## config.mk

```make
export PLATFORM = ihp-sg13g2
export DESIGN_NAME = if_id_queue
export DESIGN_NICKNAME = d
export VERILOG_FILES = /design/src/rtl/riscv_pkg.sv /design/src/rtl/if_id_queue_mem.sv /design/src/rtl/if_id_queue.sv
export SDC_FILE = /design/constraint.sdc
export NUM_CORES = 1
export LEC_CHECK = 0
export ABC_AREA = 0
export BUFFER_PORTS_ARGS = -buffer_cell sg13g2_buf_2
export CAP_MARGIN = 20
export CORE_MARGIN = 20
export CORE_UTILIZATION = 45
export CTS_CLUSTER_DIAMETER = 60
export DETAILED_ROUTE_END_ITERATION = 10
export PLACE_DENSITY = 0.65
export SLEW_MARGIN = 40
export SYNTH_ARGS = -nofsm -noshare
export SYNTH_HDL_FRONTEND = slang
export SYNTH_SLANG_ARGS = --single-unit
```

## constraint.sdc

```tcl
create_clock -name i_clk -period 1.8 [get_ports i_clk]
set_input_delay 0.09 -clock i_clk [delete_from_list [all_inputs] [get_ports i_clk]]
set_output_delay 0.09 -clock i_clk [all_outputs]
set_load 0.02 [all_outputs]
```

## src/rtl/riscv_pkg.sv

```systemverilog
// Shared RV32 pipeline types: fetch packet layout and canonical NOP encoding.
// Included by the fetch/decode boundary logic.
package riscv_pkg;

    localparam int RV_XLEN = 32;

    localparam logic [RV_XLEN-1:0] NOP_INS = 32'h00000013;

    // One queue entry: pc, instruction and the predictor decision, stored as a single word.
    typedef struct packed {
        logic [RV_XLEN-1:0] pc;
        logic [RV_XLEN-1:0] ins;
        logic               pred;
    } fetch_pkt_t;

endpackage

```

## src/rtl/if_id_queue_mem.sv

```systemverilog
// Packet storage for the fetch queue: one write port, asynchronous read, no reset.
// Latency: write visible on the read port the cycle after the write edge; no backpressure of its own.
module if_id_queue_mem #(
    parameter int DEPTH = 4,
    parameter int WIDTH = 65
) (
    input  logic                     i_clk,
    input  logic                     i_wr_en,
    input  logic [$clog2(DEPTH)-1:0] i_wr_addr,
    input  logic [WIDTH-1:0]         i_wr_dat,
    input  logic [$clog2(DEPTH)-1:0] i_rd_addr,
    output logic [WIDTH-1:0]         o_rd_dat
);

    logic [WIDTH-1:0] mem [DEPTH];

    always_ff @(posedge i_clk) begin
        if (i_wr_en) begin
            mem[i_wr_addr] <= i_wr_dat;
        end
    end

    assign o_rd_dat = mem[i_rd_addr];

endmodule

```

## src/rtl/if_id_queue.sv

```systemverilog
// Fetch-to-decode packet queue; 1-cycle latency (0 with IF_ID_QUEUE_BYPASS_EN when empty).
// Backpressure: o_stall from registered occupancy only; i_flush discards everything buffered.
module if_id_queue
    import riscv_pkg::*;
#(
    parameter int DEPTH = 4,
    parameter int XLEN  = RV_XLEN
) (
    input  logic                   i_clk,
    input  logic                   i_rst,
    input  logic                   i_valid,
    input  logic [XLEN-1:0]        i_pc,
    input  logic [XLEN-1:0]        i_ins,
    input  logic                   i_pred,
    output logic                   o_stall,
    input  logic                   i_flush,
    output logic                   o_valid,
    output logic [XLEN-1:0]        o_pc,
    output logic [XLEN-1:0]        o_ins,
    output logic                   o_pred,
    input  logic                   i_ready,
    output logic [$clog2(DEPTH):0] o_count
);

    localparam int AW = $clog2(DEPTH);
    localparam int CW = AW + 1;

    logic [AW-1:0] wr_ptr;
    logic [AW-1:0] rd_ptr;
    logic [CW-1:0] count;
    logic [CW-1:0] count_nxt;

    logic mem_vld;
    logic byp_vld;
    logic byp_take;
    logic wr_en;
    logic rd_adv;

    fetch_pkt_t in_pkt;
    fetch_pkt_t rd_pkt;
    fetch_pkt_t head_pkt;

    always_comb begin
        in_pkt      = '0;
        in_pkt.pc   = i_pc;
        in_pkt.ins  = i_ins;
        in_pkt.pred = i_pred;
    end

    if_id_queue_mem #(
        .DEPTH (DEPTH),
        .WIDTH ($bits(fetch_pkt_t))
    ) u_mem (
        .i_clk     (i_clk),
        .i_wr_en   (wr_en),
        .i_wr_addr (wr_ptr),
        .i_wr_dat  (in_pkt),
        .i_rd_addr (rd_ptr),
        .o_rd_dat  (rd_pkt)
    );

    assign mem_vld = (count != '0);
    assign o_stall = (count == CW'(DEPTH));

`ifdef IF_ID_QUEUE_BYPASS_EN
    // Empty queue forwards the fetch packet straight to decode; if decode takes it, it is never stored.
    assign byp_vld  = ~mem_vld & i_valid & ~i_flush;
    assign byp_take = byp_vld & i_ready;
`else
    assign byp_vld  = 1'b0;
    assign byp_take = 1'b0;
`endif

    assign wr_en     = i_valid & ~o_stall & ~i_flush & ~byp_take;
    assign rd_adv    = mem_vld & i_ready & ~i_flush;
    assign count_nxt = count + CW'(wr_en) - CW'(rd_adv);

    always_ff @(posedge i_clk) begin
        if (i_rst || i_flush) begin
            count  <= '0;
            wr_ptr <= '0;
            rd_ptr <= '0;
        end else begin
            count <= count_nxt;
            if (wr_en) begin
                wr_ptr <= wr_ptr + 1'b1;
            end
            if (rd_adv) begin
                rd_ptr <= rd_ptr + 1'b1;
            end
        end
    end

    assign head_pkt = byp_vld ? in_pkt : rd_pkt;
    assign o_valid  = mem_vld | byp_vld;
    assign o_count  = count;

    // Storage is never reset, so the head fields are masked whenever nothing valid is presented.
    always_comb begin
        o_pc   = '0;
        o_ins  = NOP_INS;
        o_pred = 1'b0;
        if (o_valid) begin
            o_pc   = head_pkt.pc;
            o_ins  = head_pkt.ins;
            o_pred = head_pkt.pred;
        end
    end

endmodule

```

==> results of run 1 <==
[metrics by stage]
step / instance area (sq um) / worst slack, ps
detailed placement: 25400 / 341
finish: 28600 / 166
global route: 28600 / 38.4
CTS: 28600 / 46.9
floorplan: 25100 / 625
global placement: 25400 / 356
[power by group]
| group | switching [mW] | total (mW) | internal [mW] |
|---|---|---|---|
| sequential | 0.268 | 9.44 | 9.17 |
| clock | 1.82 | 5.55 | 3.73 |
| combinational | 0.427 | 1.23 | 0.802 |
| total | 2.52 | 16.2 | 13.7 |
[cell type report]
cell class / count / share of cell area, %
Clock buffer: 52 / 7.33
Clock inverter: 9 / 0.228
Inverter: 2 / 0.0381
Sequential cell: 269 / 46.1
Multi-Input combinational cell: 435 / 28.9
Timing Repair Buffer: 287 / 10.6
Tie cell: 269 / 6.82
[registers in the layout, summed over array words and instances (netlist names), named ones only]
name	cells
u_mem.mem	260
o_count	3
wr_ptr	2
rd_ptr	2
[repair_timing]
item | CTS | global route
hold endpoints to repair | 237 | 0
setup endpoints to repair | 0 | 28
gates resized for setup | 0 | 2
hold buffers | 65 | 0
[logic make-up after synthesis]
kind of cell	after synthesis	synth area share, %
AO/OA/AOI/OAI	9	0.385
multiplexers	326	31.3
flip-flops	269	57.0
AND/OR/NAND/NOR	96	3.86
XOR/XNOR	4	0.251
other	1	0.0314
buffers and inverters	62	7.15
[cells in the final DEF (no fill, tap or decap)]
cell and count:
nor2b_1 2, and4_2 1, and3_1 2, o21ai_1 1, buf_4 1, or3_2 1
or2_1 4, mux2_2 10, nand3_1 2, nand3b_1 5, inv_2 3, a21oi_2 1
inv_4 2, buf_2 164, inv_1 6, buf_16 40, nand2b_1 1, tiehi 269
nand2_1 3, a21oi_1 6, nor2_2 1, buf_8 15, and2_1 63, nor2_1 9
buf_1 54, mux2_1 251, xor2_1 2, dfrbpq_1 269, a22oi_1 1, nor3_2 1
dlygate4sd3_1 65, mux4_1 65, nor4_1 1, xnor2_1 2
[worst max-delay path by stage]
stage | end | depth (start not counted) | startpoint | slack, ps
final | o_pc[14] | 5 | flip-flop | 170
after global routing | o_pc[14] | 5 | flip-flop | 40
after CTS | o_pc[7] | 7 | o_count[0]$_SDFF_PP0_ | 50
after detailed placement | u_mem.mem[0][46]$_DFFE_PP_ | 6 | o_count[0]$_SDFF_PP0_ | 340
after global placement | u_mem.mem[0][40]$_DFFE_PP_ | 6 | o_count[0]$_SDFF_PP0_ | 360
after floorplan | u_mem.mem[3][14]$_DFFE_PP_ | 8 | o_count[0]$_SDFF_PP0_ | 620
[routing by layer]
metal	global-route usage [%]	share of wire [%]	vias up
Metal5	0	0	-
Metal4	0	0.11	0
Metal3	12.2	48	13
Metal2	16.3	52	3179
Metal1	-	-	3914
[tightest hold or removal path, cell delays in order]
cell	delay, ps
buf_2	80
nand2b_1	60
a21oi_1	80
nor4_1	40
==> results.toml, run 1 <==
[timing]
setup_viol_count_final = 0
hold_viol_final = 0
finalSetupTns_ps = 0
fin_worst_skew_ps = 7.73
drv_fanout = 0
hold_ws_ps = 81.9
max_slew.worst_pin.slew_ps = 308
timing.final.crit_share_pct = 90.8
min_period_ps = 1630
finalMaxSlewViolations = 0
max_slew_margin_pct = 87.7
rsz0062_at_grt = "false"
maxClockFrequency_ghz = 0.612

[setup_path]
crit_family = "buffers and inverters"
reg2reg_depth = 6
worstSetupPathType = "reg2out"
r2r-end = "u_mem.mem[0][46]$_DFFE_PP_"
startpoint_type = "flip-flop"
path_buf_inv = 3
r2r_setup_slack_ps = 380
critPathSlowestCell = "dfrbpq_1"
required_ps = 1710
arrival_ps = 1540
endpoint_kind = "primary output"
crit_top_cell = "buf_2"
cp_max_fo = 8
critPathMaxStageDelay_ps = 330
path_cells = "buf_8 -> buf_2 -> mux4_1 -> and2_1 -> buf_2"
reg2reg_from = "o_count[0]$_SDFF_PP0_"

[synth]
ys_seq_area_share_pct = 57.0
synth_top_cell_by_area = "dfrbpq_1"
postSynthAreaPerCell_sq_um = 30.1
synth_warnings = 1
synth_top_cell_area_share_pct = 57.0
synthesis.area_sq_um = 23100
synth-main-ff-cell = "dfrbpq_1"
ys_types = 31
syn_inst = 767
synthMostInstantiatedCell = "dfrbpq_1"
yosys-top-cells-area = "dfrbpq_1, mux2_1, mux4_1, buf_16, and2_1"
synth_seq_cells = 269
synth_commonest_cells = "dfrbpq_1, mux2_1, mux4_1, and2_1, buf_16"

[global_routing]
grt_pass1_vias = 8186
grt.overflow.total = 0
grt_antenna_before_repair = 0
grt_usage_pct = 7.03
grt_max_degree = 9
grt_pass1_wl_microns = 58800

[detailed_routing]
routed_via_density = 5.37
dr_wl_metal4_microns = 41
wire_per_inst_microns = 28.7
via_count = 7106
post-route-drc-count = 0
drtIter0Drc = 178
wl_metal2_microns = 19900
drt-total-wl_microns = 38000
ant_nets = 0
wl_metal3_microns = 18000
dr.pass1.iters = 5

[final_layout]
antenna_cells = 0
multi_input_area_sq_um = 8280
fillCellCount = 2479
instances_no_fill = 1323
fin_util_pct = 56.7
nets = 1380
seq_area_sq_um = 13200
drive_above_1_share_pct = 18.1
area_growth_pct = 23.8

[die]
tap_cells = 0
core_area_sq_um = 50400
design.portCount = 140
die_w_microns = 267
rows = 59
start_util_pct = 45.8
die_h_microns = 267
dieArea_sq_um = 71100

[placement]
portBuffers = 139
post-dp-hpwl_microns = 28100
dp_cells = 1197
place_congestion = 0.527

[clock_tree]
clockBufferDepth = 3
clkSinkCount = 269
htreeDepth = 3
clk_latency_ps = 300
cts_inserted_buffers = 46
clkSlewWorstSetupHoldPaths_ps = 30
root_buffer = "buf_8"
cts_setup_buffers = 0
cts_tree = "done"

[flow_run]
maxCapViolations = 0

[power]
p_per_area_nw_per_um2 = 567
power_mw = 16.2
p_leak_nw = 1590
ir_drop_uv = 9890

[worst_hold_path]
hold_start = "i_ready"
min_path_type = "in2reg"
hold_path_depth = 4
min_to = "o_count[2]$_SDFF_PP0_"

[outcome]
status = "finished clean"
Note: power is estimated with default switching activity, not from simulation.
==> inputs of run 2 (changes only) <==
Settings changed: RECOVER_POWER set to 50.
==> run 2 against run 1 <==
Against the previous run:
- sequential cell count stayed put
- routed wire length hardly changed
- combinational power hardly changed
- count of clock-buffer cells in the layout stayed put
- final cell count stayed put
- highest routed layer unchanged
==> results.toml, run 2 (synthesis results as in run 1) <==
[timing]
max_slew.worst_pin.slew_ps = 308
finalSetupTns_ps = 0
fin_ws_ps = 168
max_slew_margin_pct = 87.7
timing.final.crit_share_pct = 90.7
hold_viol_final = 0
maxClockFrequency_ghz = 0.613
rsz0062_at_grt = "false"
setup_viol_count_final = 0
min_period_ps = 1630
finalMaxSlewViolations = 0
fin_worst_skew_ps = 7.80
drv_fanout = 0

[clock_tree]
cts_tree = "done"
root_buffer = "buf_8"
clkSlewWorstSetupHoldPaths_ps = 20
htreeDepth = 3
clockBufferDepth = 3
clkSinkCount = 269
clk_latency_ps = 300
cts_inserted_buffers = 46

[die]
die_h_microns = 267
core_area_sq_um = 50400
tap_cells = 0
start_util_pct = 45.8
rows = 59
die_w_microns = 267
dieArea_sq_um = 71100
design.portCount = 140

[global_routing]
grt.overflow.total = 0
grt_usage_pct = 7.03
grt_antenna_before_repair = 0
grt_pass1_wl_microns = 58800
grt_pass1_vias = 8186
grt_max_degree = 9

[final_layout]
largest_register_ff_count = 260
largest_register = "u_mem.mem"
antenna_cells = 0
instances_no_fill = 1323
layout_common_cells = "dfrbpq_1, tiehi, mux2_1"
post-route-cell-area_sq_um = 28600
drive_above_1_share_pct = 16.8
nets = 1380
area_growth_pct = 23.6

[power]
pwr-share-seq_pct = 58.2
clkPwrFrac_pct = 34.3
p_int_mw = 13.7
comb_power_share_pct = 7.6
swShare_pct = 15.5
p_leak_nw = 1590
p_per_area_nw_per_um2 = 568
power_mw = 16.2
ir_drop_uv = 9900
p_switching_mw = 2.52

[detailed_routing]
wl_metal3_microns = 18000
drtIter0Drc = 167
via_count = 7103
wl_metal2_microns = 19900
routed_via_density = 5.37
post-route-drc-count = 0
drt-total-wl_microns = 38000
dr_wl_metal4_microns = 31
wire_per_inst_microns = 28.7
ant_nets = 0
dr.pass1.iters = 4

[placement]
placed_cell_area_sq_um = 25400
dp_cells = 1197
portBuffers = 139
post-dp-hpwl_microns = 28100
place_congestion = 0.527
pre_cts_slack_ps = 341

[setup_path]
arrival_ps = 1540
startpoint_type = "flip-flop"
worstSetupPathType = "reg2out"
required_ps = 1710
r2r_setup_slack_ps = 210
cp-endpoint = "o_pc[14]"
r2r-end = "u_mem.mem[0][5]$_DFFE_PP_"
cp_max_fo = 8
endpoint_kind = "primary output"
reg2reg_from = "o_count[0]$_SDFF_PP0_"
reg2reg_depth = 6

[worst_hold_path]
min_path_type = "in2reg"
hold_path_depth = 4

[flow_run]
maxCapViolations = 0

[outcome]
status = "finished clean"
-- run 2: changes by cell type in the layout (fill, tap and decap cells not counted) --
cell / change
buf_1: +16
buf_2: -16
nor2_2: -1
nor2_1: +1
a21oi_2: -1
a21oi_1: +1
-- run 2: worst min-delay path by stage --
stage	to	startpoint	slack [ps]
floorplan	u_mem.mem[2][14]$_DFFE_PP_	i_ins[13]	220
global placement	u_mem.mem[3][19]$_DFFE_PP_	u_mem.mem[3][19]$_DFFE_PP_	310
detailed placement	u_mem.mem[2][29]$_DFFE_PP_	i_ins[28]	310
CTS	o_count[2]$_SDFF_PP0_	i_ready	50
global route	o_count[1]$_SDFF_PP0_	i_ready	70
finish	o_count[2]$_SDFF_PP0_	i_ready	80
-- run 2: area by class of cell --
class | instances | area [sq um]
clock inverter | 9 | 65.3
timing repair buffer | 287 | 3000
fill | 2491 | 21900
sequential | 269 | 13200
inverter | 2 | 10.9
tie | 269 | 1950
clock buffer | 52 | 2100
multi-input combinational | 435 | 8270
-- run 2: per-layer routing --
layer | up-vias | part of all wire, % | track usage [%]
Metal4 | 0 | 0.082 | 0
Metal1 | 3912 | - | -
Metal5 | - | 0 | 0
Metal3 | 13 | 47 | 12.2
Metal2 | 3178 | 52 | 16.3
-- run 2: power groups by stage --
stage / Clock [mW] / Combinational [mW] / Sequential [mW]
floorplan: 0 / 0.923 / 9.40
global placement: 0 / 1.12 / 9.49
detailed placement: 0 / 1.13 / 9.51
CTS: 5.63 / 1.24 / 9.44
global route: 5.84 / 1.34 / 9.50
finish: 5.55 / 1.23 / 9.44
-- run 2: what timing repair did --
action / CTS / global route
endpoints found under the setup margin: 0 / 28
hold buffers: 65 / 0
setup buffers: 0 / 0
hold endpoints to repair: 237 / 0
resized for setup: 0 / 2
-- run 2: worst max-delay path: stages, from the launching register on --
cell and delay, ps:
dfrbpq_1 330, buf_8 170, buf_2 240, mux4_1 320
and2_1 90, buf_2 90
-- run 2: metrics by stage --
stage	utilization, %	hold WS, ps
global route	56.7	68.3
floorplan	-	219
finish	56.7	82.8
detailed placement	50.3	308
CTS	56.7	49.2
global placement	50.3	308
